Note: the PDK is modified. The flow below ran on IHP SG13G2 with a modified .lib file, in which the cells' delays, pin capacitances and power were randomly rescaled. The results are therefore not those of the original IHP SG13G2. The other PDK files (.lef, .gds, wire RC) are unchanged.

===== src/rtl/reg_memoria_pkg.sv =====
// rtl/reg_memoria_pkg.sv - shared edge-select constants and width helper for the memory data-path pipe
package reg_memoria_pkg;

  localparam int EDGE_POS = 0;
  localparam int EDGE_NEG = 1;

  // Smallest w with 2**w >= value; used to size the occupancy count.
  function automatic int clog2(input int value);
    int width;
    width = 0;
    while ((1 << width) < value) width++;
    return width;
  endfunction

endpackage


===== src/rtl/reg_memoria_stage.sv =====
// rtl/reg_memoria_stage.sv - one valid+data register pair of the elastic memory pipe
module reg_memoria_stage
  import reg_memoria_pkg::*;
#(
  parameter int WIDTH    = 32,
  parameter int NEG_EDGE = EDGE_NEG
) (
  input  logic             clk,
  input  logic             reset,
  input  logic             load,
  input  logic             clear,
  input  logic             up_valid,
  input  logic [WIDTH-1:0] up_data,
  output logic             valid,
  output logic [WIDTH-1:0] data
);

  logic             valid_d, valid_q;
  logic [WIDTH-1:0] data_d, data_q;

  // Data only moves when a real word arrives; a flush leaves data untouched.
  always_comb begin
    valid_d = valid_q;
    data_d  = data_q;
    if (clear) begin
      valid_d = 1'b0;
    end else if (load) begin
      valid_d = up_valid;
      if (up_valid) data_d = up_data;
    end
  end

  generate
    if (NEG_EDGE == EDGE_NEG) begin : g_neg
      always_ff @(negedge clk or posedge reset) begin
        if (reset) begin
          valid_q <= 1'b0;
          data_q  <= '0;
        end else begin
          valid_q <= valid_d;
          data_q  <= data_d;
        end
      end
    end else begin : g_pos
      always_ff @(posedge clk or posedge reset) begin
        if (reset) begin
          valid_q <= 1'b0;
          data_q  <= '0;
        end else begin
          valid_q <= valid_d;
          data_q  <= data_d;
        end
      end
    end
  endgenerate

  assign valid = valid_q;
  assign data  = data_q;

endmodule


===== src/rtl/reg_memoria_pipe.sv =====
// rtl/reg_memoria_pipe.sv - elastic multi-stage pipeline register with bubble collapsing, flush and occupancy count
module reg_memoria_pipe
  import reg_memoria_pkg::*;
#(
  parameter int WIDTH    = 32,
  parameter int DEPTH    = 2,
  parameter int NEG_EDGE = EDGE_NEG,
  parameter int CW       = clog2(DEPTH + 1)
) (
  input  logic             clk,
  input  logic             reset,
  input  logic             in_valid,
  output logic             in_ready,
  input  logic [WIDTH-1:0] in_data,
  input  logic             flush,
  output logic             out_valid,
  input  logic             out_ready,
  output logic [WIDTH-1:0] out_data,
  output logic [CW-1:0]    count
);

  logic [DEPTH-1:0] stage_valid;
  logic [DEPTH-1:0] stage_ready;
  logic [DEPTH-1:0] up_valid;
  logic [WIDTH-1:0] stage_data [DEPTH];
  logic [WIDTH-1:0] up_data    [DEPTH];
  logic [CW-1:0]    count_d, count_q;
  logic             push;
  logic             pop;

  // A stage may load whenever it or anything downstream of it has room to move.
  always_comb begin : ready_chain
    logic downstream;
    downstream  = out_ready;
    stage_ready = '0;
    for (int i = DEPTH - 1; i >= 0; i--) begin
      stage_ready[i] = !stage_valid[i] || downstream;
      downstream     = stage_ready[i];
    end
  end

  always_comb begin
    up_valid    = '0;
    up_valid[0] = in_valid;
    up_data[0]  = in_data;
    for (int i = 1; i < DEPTH; i++) begin
      up_valid[i] = stage_valid[i-1];
      up_data[i]  = stage_data[i-1];
    end
  end

  generate
    for (genvar g = 0; g < DEPTH; g++) begin : g_stage
      reg_memoria_stage #(
        .WIDTH    (WIDTH),
        .NEG_EDGE (NEG_EDGE)
      ) u_stage (
        .clk      (clk),
        .reset    (reset),
        .load     (stage_ready[g]),
        .clear    (flush),
        .up_valid (up_valid[g]),
        .up_data  (up_data[g]),
        .valid    (stage_valid[g]),
        .data     (stage_data[g])
      );
    end
  endgenerate

  assign in_ready  = stage_ready[0] && !flush;
  assign out_valid = stage_valid[DEPTH-1];
  assign out_data  = stage_data[DEPTH-1];

  assign push = in_valid && in_ready;
  assign pop  = out_valid && out_ready;

  // A pop during flush is still consumed; flush simply zeroes the count.
  always_comb begin
    count_d = count_q;
    if (flush) begin
      count_d = '0;
    end else if (push && !pop) begin
      count_d = count_q + CW'(1);
    end else if (pop && !push) begin
      count_d = count_q - CW'(1);
    end
  end

  generate
    if (NEG_EDGE == EDGE_NEG) begin : g_cnt_neg
      always_ff @(negedge clk or posedge reset) begin
        if (reset) count_q <= '0;
        else       count_q <= count_d;
      end
    end else begin : g_cnt_pos
      always_ff @(posedge clk or posedge reset) begin
        if (reset) count_q <= '0;
        else       count_q <= count_d;
      end
    end
  endgenerate

  assign count = count_q;

endmodule


===== config.mk =====
export PLATFORM = ihp-sg13g2
export DESIGN_NAME = reg_memoria_pipe
export DESIGN_NICKNAME = d
export VERILOG_FILES = /design/src/rtl/reg_memoria_pkg.sv /design/src/rtl/reg_memoria_stage.sv /design/src/rtl/reg_memoria_pipe.sv
export SDC_FILE = /design/constraint.sdc
export NUM_CORES = 1
export LEC_CHECK = 0
export BUFFER_PORTS_ARGS = -buffer_cell sg13g2_buf_1
export CORE_MARGIN = 24
export CORE_UTILIZATION = 45
export CTS_BUF_LIST = sg13g2_buf_16
export DETAILED_ROUTE_END_ITERATION = 12
export LIB_FILES = /design/modified/sg13g2_stdcell_typ_1p20V_25C.lib
export MAX_ROUTING_LAYER = Metal4
export PLACE_DENSITY = 0.8
export SYNTH_ARGS = -nofsm -noshare
export SYNTH_HDL_FRONTEND = slang
export SYNTH_SLANG_ARGS = --single-unit

===== constraint.sdc =====
create_clock -name clk -period 1.3 [get_ports clk]
set_input_delay 0 -clock clk [delete_from_list [all_inputs] [get_ports clk]]
set_output_delay 0 -clock clk [all_outputs]
set_load 0.01 [all_outputs]

===== ihp-sg13g2_excerpts/config.mk =====
# Excerpt of ihp-sg13g2/config.mk
# The design's config.mk overrides what is set with ?=.
export DONT_USE_CELLS += \
sg13g2_lgcp_1 \
sg13g2_sighold \
sg13g2_slgcp_1 \
sg13g2_dfrbp_2
export IO_PLACER_V ?= Metal2
export IO_PLACER_H ?= Metal3
export CORE_MARGIN ?= 17.5
export PLACE_DENSITY ?= 0.65
export MIN_ROUTING_LAYER    ?= Metal2
export MAX_ROUTING_LAYER    ?= Metal5

===== ihp-sg13g2_excerpts/tech.lef =====
# Excerpt of ihp-sg13g2/lef/sg13g2_tech.lef
LAYER Metal2
  TYPE ROUTING ;
  DIRECTION VERTICAL ;
  PITCH 0.48 ;
  WIDTH 0.20 ;
END Metal2
LAYER Metal3
  TYPE ROUTING ;
  DIRECTION HORIZONTAL ;
  PITCH 0.42 ;
  WIDTH 0.20 ;
END Metal3
LAYER Metal4
  TYPE ROUTING ;
  DIRECTION VERTICAL ;
  PITCH 0.48 ;
  WIDTH 0.20 ;
END Metal4
LAYER Metal5
  TYPE ROUTING ;
  DIRECTION HORIZONTAL ;
  PITCH 0.42 ;
  WIDTH 0.20 ;
END Metal5
# Excerpt of ihp-sg13g2/lef/sg13g2_stdcell.lef
SITE CoreSite
  CLASS CORE ;
  SIZE 0.48 BY 3.78 ;
END CoreSite

===== ihp-sg13g2_excerpts/setRC.tcl =====
# Excerpt of ihp-sg13g2/setRC.tcl
# kohm/um and pF/um, for estimates until the routed wires are extracted.
set_layer_rc -layer Metal2 -resistance 2.53519E-03 -capacitance 1.69121E-04
set_layer_rc -layer Metal3 -resistance 1.54329E-03 -capacitance 1.82832E-04
set_layer_rc -layer Metal4 -resistance 6.31424E-04 -capacitance 1.66454E-04
set_layer_rc -layer Metal5 -resistance 6.84051E-04 -capacitance 8.57431E-05
set_wire_rc -signal -resistance 2.07259E-03 -capacitance 1.73072E-04
set_wire_rc -clock -resistance 2.48603E-03 -capacitance 1.44812E-04

===== ihp-sg13g2_excerpts/modified/cells.lib =====
/* modified .lib (not the original values) */
/* Excerpt of the modified library that the flow read. Cells: for some kinds of gate, the type with
   the most total area after synthesis (run 1). The tables are samples, cut to their first index
   points. Everything else is left out. */
/* /design/modified/sg13g2_stdcell_typ_1p20V_25C.lib (modified) */
library (sg13g2_stdcell_typ_1p20V_25C) {
  delay_model : table_lookup;
  capacitive_load_unit (1,pf);
  leakage_power_unit : "1pW";
  time_unit : "1ns";
  voltage_unit : "1V";
  input_threshold_pct_fall : 50;
  input_threshold_pct_rise : 50;
  nom_voltage : 1.2;
  output_threshold_pct_fall : 50;
  output_threshold_pct_rise : 50;
  slew_lower_threshold_pct_fall : 20;
  slew_lower_threshold_pct_rise : 20;
  slew_upper_threshold_pct_fall : 80;
  slew_upper_threshold_pct_rise : 80;
  power_lut_template (POWER_7x7ds1) {
    variable_1 : input_transition_time;
    variable_2 : total_output_net_capacitance;
  }
  lu_table_template (TIMING_DELAY_7x7ds1) {
    variable_1 : input_net_transition;
    variable_2 : total_output_net_capacitance;
  }
  power_lut_template (passive_POWER_7x1ds1) {
    variable_1 : input_transition_time;
  }
  cell (sg13g2_a21oi_2) {
    area : 14.5152;
    cell_leakage_power : 135.078;
    pin (Y) {
      direction : "output";
      function : "!((A1*A2)+B1)";
      timing () {
        related_pin : "A1";
        timing_sense : negative_unate;
        timing_type : combinational;
        cell_rise (TIMING_DELAY_7x7ds1) {
          index_1 ("0.0186, 0.0966");
          index_2 ("0.001, 0.0468");
          values ( \
            "0.0384203, 0.160668", \
            "0.0605681, 0.189804" \
          );
        }
      }
    }
    pin (A1) {
      direction : "input";
      capacitance : 0.00581304;
    }
    pin (A2) {
      direction : "input";
      capacitance : 0.00608028;
    }
    pin (B1) {
      direction : "input";
      capacitance : 0.00564011;
    }
  }
  cell (sg13g2_buf_8) {
    area : 23.5872;
    cell_leakage_power : 623.421;
    pin (X) {
      direction : "output";
      function : "A";
      timing () {
        related_pin : "A";
        timing_sense : positive_unate;
        timing_type : combinational;
        cell_rise (TIMING_DELAY_7x7ds1) {
          index_1 ("0.0186, 0.0966, 0.174");
          index_2 ("0.001, 0.1872, 0.312");
          values ( \
            "0.0329635, 0.0759395, 0.101821", \
            "0.0552703, 0.0989401, 0.124734", \
            "0.0697828, 0.114611, 0.140349" \
          );
        }
      }
      internal_power () {
        related_pin : "A";
        rise_power (POWER_7x7ds1) {
          index_1 ("0.0186, 0.0966, 0.174");
          index_2 ("0.001, 0.1872");
          values ( \
            "0.0479778, 0.053465", \
            "0.0470327, 0.0508296", \
            "0.0476233, 0.0500349" \
          );
        }
      }
    }
    pin (A) {
      direction : "input";
      capacitance : 0.00959367;
    }
  }
  cell (sg13g2_dfrbpq_1) {
    area : 48.9888;
    cell_leakage_power : 316.52;
    pin (Q) {
      direction : "output";
      function : "IQ";
      timing () {
        related_pin : "CLK";
        timing_sense : non_unate;
        timing_type : rising_edge;
        cell_rise (TIMING_DELAY_7x7ds1) {
          index_1 ("0.0186, 0.0966");
          index_2 ("0.001, 0.0234");
          values ( \
            "0.078156, 0.110778", \
            "0.0969415, 0.129851" \
          );
        }
      }
    }
    pin (CLK) {
      direction : "input";
      capacitance : 0.00373907;
      internal_power () {
        rise_power (passive_POWER_7x1ds1) {
          index_1 ("0.0186, 0.0966");
          values ( \
            "0.012041, 0.0116199" \
          );
        }
      }
    }
    pin (D) {
      direction : "input";
      capacitance : 0.00191649;
    }
    pin (RESET_B) {
      direction : "input";
      capacitance : 0.00686699;
    }
    ff (IQ,IQN) {
      clear : "RESET_B'";
      clocked_on : "CLK";
      next_state : "D";
    }
  }
  cell (sg13g2_inv_1) {
    area : 5.4432;
    cell_leakage_power : 37.8019;
    pin (Y) {
      direction : "output";
      function : "!(A)";
      timing () {
        related_pin : "A";
        timing_sense : negative_unate;
        timing_type : combinational;
        cell_rise (TIMING_DELAY_7x7ds1) {
          index_1 ("0.0186, 0.0966, 0.174");
          index_2 ("0.001, 0.0234");
          values ( \
            "0.0185082, 0.0764072", \
            "0.0358501, 0.114641", \
            "0.0445134, 0.144927" \
          );
        }
      }
    }
    pin (A) {
      direction : "input";
      capacitance : 0.00401443;
    }
  }
  cell (sg13g2_mux2_1) {
    area : 18.144;
    cell_leakage_power : 150.267;
    pin (X) {
      direction : "output";
      function : "(!S*A0)+(S*A1)";
      timing () {
        related_pin : "A0";
        timing_sense : positive_unate;
        timing_type : combinational;
        cell_rise (TIMING_DELAY_7x7ds1) {
          index_1 ("0.0186, 0.0966, 0.174");
          index_2 ("0.001, 0.0234, 0.039");
          values ( \
            "0.0598771, 0.1134, 0.147043", \
            "0.0867929, 0.140568, 0.174284", \
            "0.105109, 0.159561, 0.193385" \
          );
        }
      }
      internal_power () {
        related_pin : "S";
        rise_power (POWER_7x7ds1) {
          index_1 ("0.0186, 0.0966");
          index_2 ("0.001, 0.0234");
          values ( \
            "0.00717065, 0.00747132", \
            "0.00709849, 0.00738392" \
          );
        }
      }
    }
    pin (A0) {
      direction : "input";
      capacitance : 0.00300299;
    }
    pin (A1) {
      direction : "input";
      capacitance : 0.00311538;
    }
    pin (S) {
      direction : "input";
      capacitance : 0.00545433;
    }
  }
  cell (sg13g2_nand2_2) {
    area : 10.8864;
    cell_leakage_power : 134.9;
    pin (Y) {
      direction : "output";
      function : "!(A*B)";
      timing () {
        related_pin : "A";
        timing_sense : negative_unate;
        timing_type : combinational;
        cell_rise (TIMING_DELAY_7x7ds1) {
          index_1 ("0.0186, 0.0966");
          index_2 ("0.001, 0.0468");
          values ( \
            "0.0110402, 0.0468143", \
            "0.0210448, 0.0698501" \
          );
        }
      }
    }
    pin (A) {
      direction : "input";
      capacitance : 0.0055357;
    }
    pin (B) {
      direction : "input";
      capacitance : 0.005656;
    }
  }
  cell (sg13g2_nor2_1) {
    area : 7.2576;
    cell_leakage_power : 64.6803;
    pin (Y) {
      direction : "output";
      function : "!(A+B)";
      timing () {
        related_pin : "A";
        timing_sense : negative_unate;
        timing_type : combinational;
        cell_rise (TIMING_DELAY_7x7ds1) {
          index_1 ("0.0186, 0.0966");
          index_2 ("0.001, 0.0234, 0.039");
          values ( \
            "0.0390115, 0.160813, 0.244307", \
            "0.0610179, 0.189757, 0.273533" \
          );
        }
      }
    }
    pin (A) {
      direction : "input";
      capacitance : 0.00316231;
    }
    pin (B) {
      direction : "input";
      capacitance : 0.00303582;
    }
  }
  cell (sg13g2_o21ai_1) {
    area : 9.072;
    cell_leakage_power : 82.316;
    pin (Y) {
      direction : "output";
      function : "!((A1+A2)*B1)";
      timing () {
        related_pin : "A1";
        timing_sense : negative_unate;
        timing_type : combinational;
        cell_rise (TIMING_DELAY_7x7ds1) {
          index_1 ("0.0186, 0.0966");
          index_2 ("0.001, 0.0234, 0.039");
          values ( \
            "0.0394365, 0.13194, 0.195281", \
            "0.0562555, 0.151059, 0.214566" \
          );
        }
      }
    }
    pin (A1) {
      direction : "input";
      capacitance : 0.00340527;
    }
    pin (A2) {
      direction : "input";
      capacitance : 0.00337401;
    }
    pin (B1) {
      direction : "input";
      capacitance : 0.00324173;
    }
  }
  cell (sg13g2_xor2_1) {
    area : 14.5152;
    cell_leakage_power : 134.916;
    pin (X) {
      direction : "output";
      function : "(A^B)";
      timing () {
        related_pin : "A";
        timing_sense : non_unate;
        timing_type : combinational;
        cell_rise (TIMING_DELAY_7x7ds1) {
          index_1 ("0.0186, 0.0966, 0.174");
          index_2 ("0.001, 0.0234, 0.039");
          values ( \
            "0.0311249, 0.101054, 0.148947", \
            "0.04629, 0.118597, 0.166646", \
            "0.0555705, 0.133364, 0.181816" \
          );
        }
      }
    }
    pin (A) {
      direction : "input";
      capacitance : 0.00712413;
    }
    pin (B) {
      direction : "input";
      capacitance : 0.00636816;
    }
  }
}

The following results are with the modified .lib, not the original.
# Cells and area after synthesis (run 1), for the excerpt's cell types
[synth_cells_by_type]
columns = ["cell", "n", "total_area_um2"]
rows = [
  ["dfrbpq_1", 68, 3331.2],
  ["mux2_1", 63, 1143.1],
  ["buf_8", 6, 141.5],
  ["nor2_1", 5, 36.3],
  ["o21ai_1", 2, 18.1],
  ["a21oi_2", 1, 14.5],
  ["xor2_1", 1, 14.5],
  ["inv_1", 2, 10.9],
  ["nand2_2", 1, 10.9],
  ["types not in the excerpt (9)", 12, 134.2],
  ["all cells", 161, 4855.3],
]

The following results are with the modified .lib, not the original.
==> results.ini, run 1 <==
[run_status]
status=finished with violations
violations=fanout limit

[global_routing]
overflow=0
grt_pass1_vias=2002
grt_pass1_wl_mm=14.1
antenna_found_initial=0
track_usage=0.0775
grt_max_degree=17

[power]
seqPwrFrac=0.454
ir_drop_mv=10.1
combPwrFrac=0.076
p_int_mw=6.76
power.density_nw_per_um2=1280
swShare=0.201
pwr-share-clk=0.470
p_leak_nw=167
total_power_mw=8.46
power_switching_mw=1.70

[final_layout]
final_layout_size_suffix_gt1_frac=0.102
stdcell_count=342
diodes=0
final_area_um2=6610
area_delta_synth_final_pct=36.2
postLayoutCoreUtil=0.649
nets=369
fillers=484

[floorplan]
std_cell_rows=26
die_x_um=152
nWellTaps=0
core_um2=10200
die_y_um=152
dieArea_um2=23100
start_util=0.476
num_io_pins=73

[setup_path]
cp_num_buf_inv=1
max_stage_delay_ns=0.13
critPathRequiredTime_ns=1.30
critical_path_class=reg -> out
critPathCaptureType=output port
reg2regPathDepth=5
r2r-start=g_stage[1].u_stage.valid$_DFFE_NP0P_
cp_max_fo=5
reg2reg_to=g_stage[0].u_stage.data[27]$_DFFE_NP0P_
crit_path_top_delay_cell=nor2b_2
crit_chain=nor2b_2 -> a21oi_2 -> buf_1
critPathLaunchType=register
cp.arrival_ns=1.17
startpoint=g_stage[1].u_stage.valid$_DFFE_NP0P_
worst-path-stages=3
cp_top_family=simple AND/OR/NAND/NOR gates
regToRegSetupSlack_ns=0.61

[timing]
tns_ns=0
finalHoldViolCount=0
slew_viol_final=0
tightestPinTransition_ns=0.163
rsz0062_at_grt=no
fin_ws_ns=0.129
relSlewSlack=0.935
finalClockSkew_ns=0.0108
hold-worst-slack_ns=0.176
setup_viol=0
drv_fanout=1

[yosys]
netlist_area_um2=4860
synth.top_cell.area_share=0.686
synth_sequential_area_ratio=0.686
synth.distinct_cells=18
syn_nets=198
ys_ff_latch=68
syn_area_per_cell_um2=30.2
synth_area_leader_cell=dfrbpq_1
syn_inst=161
yosysWarnings=1
netlist_top_cells_area=dfrbpq_1 (69%), mux2_1 (24%), buf_8 (2.9%)

[drt]
drt_iter0_markers=47
drt-total-wl_mm=9.09
ant_nets=0
vias_per_cell=4.93
firstDrtPassIters=4
drc=0
via_count=1685
avgRoutedWirePerCell_um=26.6

[cts]
holdBufCountCts=0
cts.sinks=68
root_buffer=buf_16
cts-resized-gates=0
clock_path_buffers=2
htreeDepth=4
cts_setup_buffers=0
insertion_delay_ns=0.15
path_clk_slew_ns=0.03
cts_tree=done
cts_made_buffers=17

[placement]
io_buffers=72
dp.cells=246
place.gp.congestion=0.661
hpwl_mm=6.53
preCtsSetupSlack_ns=0.0691
postPlaceCellArea_um2=5410

[min_path]
min_path_cells=1
hold_path_class=reg -> reg
hold_start=g_stage[0].u_stage.data[10]$_DFFE_NP0P_
whs_endpoint=g_stage[1].u_stage.data[10]$_DFFE_NP0P_

[job]
drv_cap=0

-- final cells by class --
| cell class | count | area (um^2) | share of cell area |
|---|---|---|---|
| inverter | 1 | 10.9 | 0.00165 |
| clock inverter | 80 | 435 | 0.0659 |
| timing repair buffer | 92 | 700 | 0.106 |
| multi-input combinational | 84 | 1360 | 0.206 |
| clock buffer | 17 | 771 | 0.117 |
| sequential | 68 | 3330 | 0.504 |
-- per-layer routing --
metal   up-vias  track usage  wire (um)
Metal5        -            -          0
Metal4        0            0          7
Metal3        4       0.0901       4020
Metal2      711        0.139       5060
Metal1      970            -          -
-- flip-flops by register name, summed over array words and instances (netlist names) --
name	cells
g_stage.u_stage.valid	2
g_stage.u_stage.data	64
count	2
-- synthesized netlist by cell type --
master,number
buf_8,6
nand2b_1,1
buf_2,1
mux2_2,2
nor2b_1,3
nand2_2,1
dfrbpq_1,68
a21oi_1,1
nand3_1,1
a21oi_2,1
nor2_1,5
xor2_1,1
inv_1,2
a22oi_1,1
mux2_1,63
nor2b_2,1
o21ai_1,2
nand2_1,1
-- cells in the final DEF (no fill, tap or decap), drive strengths merged --
master  count
nand3       1
buf       109
nand2b      1
o21ai       2
a22oi       1
nand2       2
nor2b       4
dfrbpq     68
mux2       65
inv        81
nor2        5
xor2        1
a21oi       2
-- worst reg2reg max path: stages, from the launching register on --
cell and delay (ns):
dfrbpq_1 0.11, nor2b_2 0.13, a21oi_2 0.08, nand2_2 0.07, buf_2 0.10, mux2_1 0.14
-- power groups by stage --
stage                     logic (mW)  clock network [mW]  registers (mW)
final                          0.640                3.98            3.85
after global routing           0.710                4.22            3.89
after CTS                      0.662                4.00            3.86
after detailed placement       0.651               0.305            3.87
after global placement         0.635               0.305            3.86
after floorplan                0.293               0.305            3.89
-- logic make-up after synthesis --
kind of cell,synth area share
flip-flops,0.686
AND/OR/NAND/NOR,0.0232
buffers and inverters,0.0333
AO/OA/AOI/OAI,0.0108
XOR/XNOR,0.00299
multiplexers,0.244
-- worst max-delay path by stage --
stage                                                    to  slack (ns)
detailed placement  g_stage[0].u_stage.data[27]$_DFFE_NP0P_        0.07
floorplan            g_stage[0].u_stage.data[0]$_DFFE_NP0P_        0.22
finish                                             in_ready        0.13
global route                                       in_ready        0.08
CTS                                                in_ready        0.12
global placement    g_stage[0].u_stage.data[24]$_DFFE_NP0P_         0.1
No activity file was read; power rests on OpenSTA's default activity.
==> run 2: changes to the inputs <==
- ABC_AREA: unset -> 1
The following results are with the modified .lib, not the original.
==> results.ini, run 2 <==
[yosys]
netlist_top_cells_area=dfrbpq_1 (68%), mux2_1 (24%), buf_8 (2.9%)
synth.distinct_cells=14  ; -4
synth.top_cell.area_share=0.681  ; -0.00560
ys_ff_latch=68  ; unchanged
synth_sequential_area_ratio=0.681  ; -0.00560
yosys_most_used_dff=dfrbpq_1
synth_area_leader_cell=dfrbpq_1
syn_area_per_cell_um2=29.3  ; -2.8%
yosysWarnings=1  ; unchanged
synth_top_cells_by_count=dfrbpq_1 (68), mux2_1 (64), nand2_1 (10)
yosysMostFrequentCell=dfrbpq_1
syn_inst=167  ; +3.7%
syn_nets=204  ; +3.0%
netlist_area_um2=4900  ; +0.82%

[power]
power.density_nw_per_um2=1280  ; -0.34%
ir_drop_mv=12.0  ; +18%
p_leak_nw=167  ; about the same

[global_routing]
grt_max_degree=17  ; unchanged
track_usage=0.0805  ; +0.00306
overflow=0  ; unchanged
antenna_found_initial=0  ; unchanged
grt_pass1_vias=1936  ; -3.3%
grt_pass1_wl_mm=14.4  ; +2.1%

[drt]
firstDrtPassIters=4  ; unchanged
drc=0  ; unchanged
drt_iter0_markers=90  ; +91%
drt-total-wl_mm=9.41  ; +3.5%
vias_per_cell=4.88  ; -0.95%
via_count=1708  ; +1.4%
avgRoutedWirePerCell_um=26.9  ; +1.1%
ant_nets=0  ; unchanged

[final_layout]
final_layout_size_suffix_gt1_frac=0.103  ; +0.000518
largest_reg_flops=64  ; unchanged
diodes=0  ; unchanged
layout.cells.most_common_list=inv_1 (82), buf_1 (80), dfrbpq_1 (68)
nets=377  ; +2.2%
area_delta_synth_final_pct=37.1
layout_commonest_cell=inv_1
fillers=479  ; -1.0%
stdcell_count=350  ; +2.3%
postLayoutCoreUtil=0.656  ; +0.00694
final_area_um2=6710  ; +1.5%

[floorplan]
core_um2=10200  ; +0.46%
start_util=0.478  ; +0.00170
dieArea_um2=23200  ; +0.56%
std_cell_rows=26  ; unchanged
nWellTaps=0  ; unchanged
die_x_um=152  ; +0.28%
num_io_pins=73  ; unchanged
die_y_um=152  ; +0.28%

[placement]
place.gp.congestion=0.641  ; -3.0%
io_buffers=72  ; unchanged
postPlaceCellArea_um2=5510  ; +1.9%
preCtsSetupSlack_ns=0.0939  ; +0.0248 ns
dp.cells=254  ; +3.3%
hpwl_mm=6.87  ; +5.2%

[cts]
root_buffer=buf_16
cts-resized-gates=0  ; unchanged
insertion_delay_ns=0.16  ; about the same
clock_path_buffers=2  ; unchanged
holdBufCountCts=0  ; unchanged
cts_tree=done
cts_made_buffers=17  ; unchanged
cts_setup_buffers=0  ; unchanged
htreeDepth=4  ; unchanged
path_clk_slew_ns=0.02  ; about the same
cts.sinks=68  ; unchanged

[setup_path]
crit_chain=nand3b_1 -> nand2_1 -> inv_1 -> buf_1
cp_max_fo=4  ; -1
critical_path_class=reg -> out
critPathRequiredTime_ns=1.30  ; about the same
crit_path_top_delay_cell=dfrbpq_1
max_stage_delay_ns=0.10  ; -0.03 ns
cp.arrival_ns=1.08  ; -0.09 ns
critPathCaptureType=output port
cp_top_family=simple AND/OR/NAND/NOR gates
cp_num_buf_inv=2  ; +1
critPathLaunchType=register

[timing]
finalHoldViolCount=0  ; unchanged
relSlewSlack=0.930  ; -0.00502
rsz0062_at_grt=no
slew_viol_final=0  ; unchanged
fin_ws_ns=0.219  ; +0.0905 ns
drv_fanout=1  ; unchanged
setup_viol=0  ; unchanged
finalClockSkew_ns=0.0162  ; +0.00536 ns
tns_ns=0  ; unchanged
tightestPinTransition_ns=0.176  ; +0.0126 ns

[run_status]
status=finished with violations
violations=fanout limit

[min_path]
hold_path_class=reg -> reg

[job]
drv_cap=0  ; unchanged

run 2: cell families after synthesis:
logic type / count (synthesis) / synth area share
XOR/XNOR: 2 / 0.00593
AND/OR/NAND/NOR: 17 / 0.0293
AO/OA/AOI/OAI: 3 / 0.00556
multiplexers: 64 / 0.237
flip-flops: 68 / 0.681
buffers and inverters: 13 / 0.0415
run 2: worst paths after layout:
check | startpoint | to | slack [ns] | cells past startpoint
max | g_stage[1].u_stage.valid$_DFFE_NP0P_ | in_ready | 0.22 | 4
min | count[1]$_DFFE_NP0P_ | count[1]$_DFFE_NP0P_ | 0.16 | 2
max reg2reg | g_stage[1].u_stage.valid$_DFFE_NP0P_ | g_stage[0].u_stage.data[14]$_DFFE_NP0P_ | 0.72 | 5
min reg2reg | count[1]$_DFFE_NP0P_ | count[1]$_DFFE_NP0P_ | 0.16 | 2
max in group asynchronous | reset | g_stage[0].u_stage.data[4]$_DFFE_NP0P_ | 0.41 | 4
min in group asynchronous | reset | g_stage[0].u_stage.data[18]$_DFFE_NP0P_ | 0.66 | 2
run 2: power breakdown:
group / switching (mW) / internal [mW]
registers: 0.168 / 3.72
clock network: 1.27 / 2.73
logic: 0.312 / 0.370
total: 1.75 / 6.82
run 2: worst register-to-register path, stage delays in order, from the launching register on:
cell and delay (ns):
dfrbpq_1 0.10, nand3b_1 0.08, nand2_2 0.07, buf_4 0.08, buf_2 0.07, mux2_1 0.13
run 2: cell type report:
type / instances / area (um^2) / area share
clock inverter: 80 / 435 / 0.0649
sequential: 68 / 3330 / 0.496
clock buffer: 17 / 771 / 0.115
multi-input combinational: 86 / 1360 / 0.203
inverter: 5 / 47.2 / 0.00703
timing repair buffer: 94 / 767 / 0.114
run 2: per-layer routing:
metal	vias to the layer above	routed length, um	track usage
Metal3	6	3910	0.0831
Metal5	-	0	-
Metal4	0	25	0
Metal1	992	-	-
Metal2	710	5470	0.158
run 2: stage by stage:
step	hold slack, ns	total power, mW
after CTS	0.157	8.62
after global routing	0.162	8.92
after global placement	0.151	4.87
after detailed placement	0.156	4.91
after floorplan	0.0676	4.54
final	0.157	8.56
==> run 3: changes to the inputs <==
- ABC_AREA: 1 -> 0
- clock period: 1.3 -> 0.9 ns (I/O delays scaled with it)
The following results are with the modified .lib, not the original.
==> results.ini, run 3 (synthesis results as in run 1) <==
[global_routing]
track_usage=0.0841  ; +0.00363
grt_pass1_wl_mm=15.3  ; +6.6%
grt_pass1_vias=2051  ; +5.9%
antenna_found_initial=0  ; unchanged
overflow=0  ; unchanged
grt_max_degree=17  ; unchanged

[timing]
fin_ws_ns=-0.0140  ; -0.233 ns
finalHoldViolCount=0  ; unchanged
relSlewSlack=0.940  ; +0.0101
rsz0062_at_grt=yes
tightestPinTransition_ns=0.151  ; -0.0254 ns
slew_viol_final=0  ; unchanged
drv_fanout=1  ; unchanged
finalClockSkew_ns=0.0144  ; -0.00178 ns
setup_viol=1  ; +1
hold-worst-slack_ns=0.141  ; -0.0158 ns
tns_ns=-0.0140  ; -0.0140 ns

[floorplan]
die_x_um=152  ; -0.28%
std_cell_rows=26  ; unchanged
start_util=0.476  ; -0.00170
dieArea_um2=23100  ; -0.56%
nWellTaps=0  ; unchanged
num_io_pins=73  ; unchanged
core_um2=10200  ; -0.46%
die_y_um=152  ; -0.28%

[final_layout]
layout.cells.most_common_list=buf_1 (93), inv_1 (80), dfrbpq_1 (67)
nets=395  ; +4.8%
diodes=0  ; unchanged
area_delta_synth_final_pct=45.7
final_layout_size_suffix_gt1_frac=0.136  ; +0.0330
largest_reg_flops=64  ; unchanged
layout_commonest_cell=buf_1

[min_path]
hold_path_class=in -> out
hold_start=flush
min_path_cells=3  ; +1
whs_endpoint=in_ready

[power]
power.density_nw_per_um2=1750  ; +37%
p_leak_nw=160  ; -4.1%
ir_drop_mv=24.7  ; +110%

[setup_path]
crit_chain=nor2b_2 -> a21oi_2 -> buf_2
crit_path_top_delay_cell=nor2b_2
reg2reg_to=g_stage[1].u_stage.data[22]$_DFFE_NP0P_
cp_num_buf_inv=1  ; -1
critical_path_class=reg -> out
cp.arrival_ns=0.91  ; -0.17 ns
critPathCaptureType=output port
cp_top_family=simple AND/OR/NAND/NOR gates
regToRegSetupSlack_ns=0.24  ; -0.48 ns
cp_max_fo=3  ; -1
r2r-start=g_stage[1].u_stage.valid$_DFFE_NP0P_
reg2regPathDepth=8  ; +3
critPathRequiredTime_ns=0.90  ; -0.40 ns
worst-path-stages=3  ; -1
critPathLaunchType=register
max_stage_delay_ns=0.11  ; about the same

[drt]
ant_nets=0  ; unchanged
avgRoutedWirePerCell_um=27.0  ; +0.45%
metal2_length_mm=5.69  ; +4.1%
top_layer=Metal4
metal3RoutedLength_mm=4.17  ; +6.7%
metal4WireLength_um=71  ; +180%
vias_per_cell=4.94  ; +1.3%
via_count=1819  ; +6.5%
drt_iter0_markers=127  ; +41%
drc=0  ; unchanged
drt-total-wl_mm=9.93  ; +5.6%
firstDrtPassIters=4  ; unchanged

[placement]
preCtsSetupSlack_ns=-0.0411  ; -0.135 ns
hpwl_mm=6.69  ; -2.7%
place.gp.congestion=0.676  ; +5.5%
io_buffers=72  ; unchanged

[cts]
root_buffer=buf_16
clock_path_buffers=2  ; unchanged
holdBufCountCts=0  ; unchanged
path_clk_slew_ns=0.02  ; about the same
cts_tree=done
cts_made_buffers=17  ; unchanged
htreeDepth=4  ; unchanged
cts.sinks=68  ; unchanged
insertion_delay_ns=0.16  ; about the same

[run_status]
status=finished with violations
violations=fanout limit, setup timing

[job]
drv_cap=0  ; unchanged

## run 3: cell types whose count changed in the layout (fill, tap and decap cells not counted), moves of 4 or more
cell     before  now
nand2_1      10    1
nor2_1        0    5
buf_16       17   21
buf_2         8   13
buf_8         3    7
buf_1        80   93
## run 3: cell type report
type | count | area (um^2)
clock inverters | 80 | 435
multi-input cells | 84 | 1370
fillers | 454 | 3120
repair buffers | 118 | 1150
flip-flops and latches | 68 | 3330
clock buffers | 17 | 771
inverters | 1 | 10.9
## run 3: through the flow
step | power [mW] | cells | area (um^2) | utilization
6_report | 12.4 | 368 | 7070 | 0.694
5_1_grt | 12.9 | 368 | 7070 | 0.694
4_1_cts | 12.5 | 367 | 7060 | 0.693
3_5_place_dp | 7.06 | 262 | 5780 | 0.567
3_3_place_gp | 7.02 | 262 | 5780 | 0.567
2_1_floorplan | 6.48 | 161 | 4860 | -
## run 3: tightest hold or removal path, delay by kind of cell
family                 cells  cell delay [ns]
buffers and inverters      2             0.11
AO/OA/AOI/OAI              1             0.03
## run 3: layer usage
layer | vias to the layer above | global-route usage
Metal1 | 1023 | -
Metal2 | 776 | 0.157
Metal3 | 20 | 0.0931
Metal4 | 0 | 0
Metal5 | - | -
## run 3: worst max path at each step
| stage | to | slack (ns) | startpoint |
|---|---|---|---|
| after floorplan | g_stage[0].u_stage.data[0]$_DFFE_NP0P_ | 0.02 | out_ready |
| after global placement | g_stage[0].u_stage.data[16]$_DFFE_NP0P_ | -0.03 | out_ready |
| after detailed placement | g_stage[1].u_stage.data[17]$_DFFE_NP0P_ | -0.04 | out_ready |
| after CTS | in_ready | -0.02 | g_stage[1].u_stage.valid$_DFFE_NP0P_ |
| after global routing | in_ready | -0.03 | g_stage[1].u_stage.valid$_DFFE_NP0P_ |
| final | in_ready | -0.01 | g_stage[1].u_stage.valid$_DFFE_NP0P_ |
## run 3: timing repair
action	in CTS	in global routing
pin swaps	1	0
resized for setup	5	2
setup buffers	10	3
endpoints found under the setup margin	1	33
endpoints found under the hold margin	0	0
## run 3: report_power, final
group          switching [mW]  internal [mW]
Sequential              0.237           5.33
Combinational           0.448          0.581
Clock                    1.86           3.95
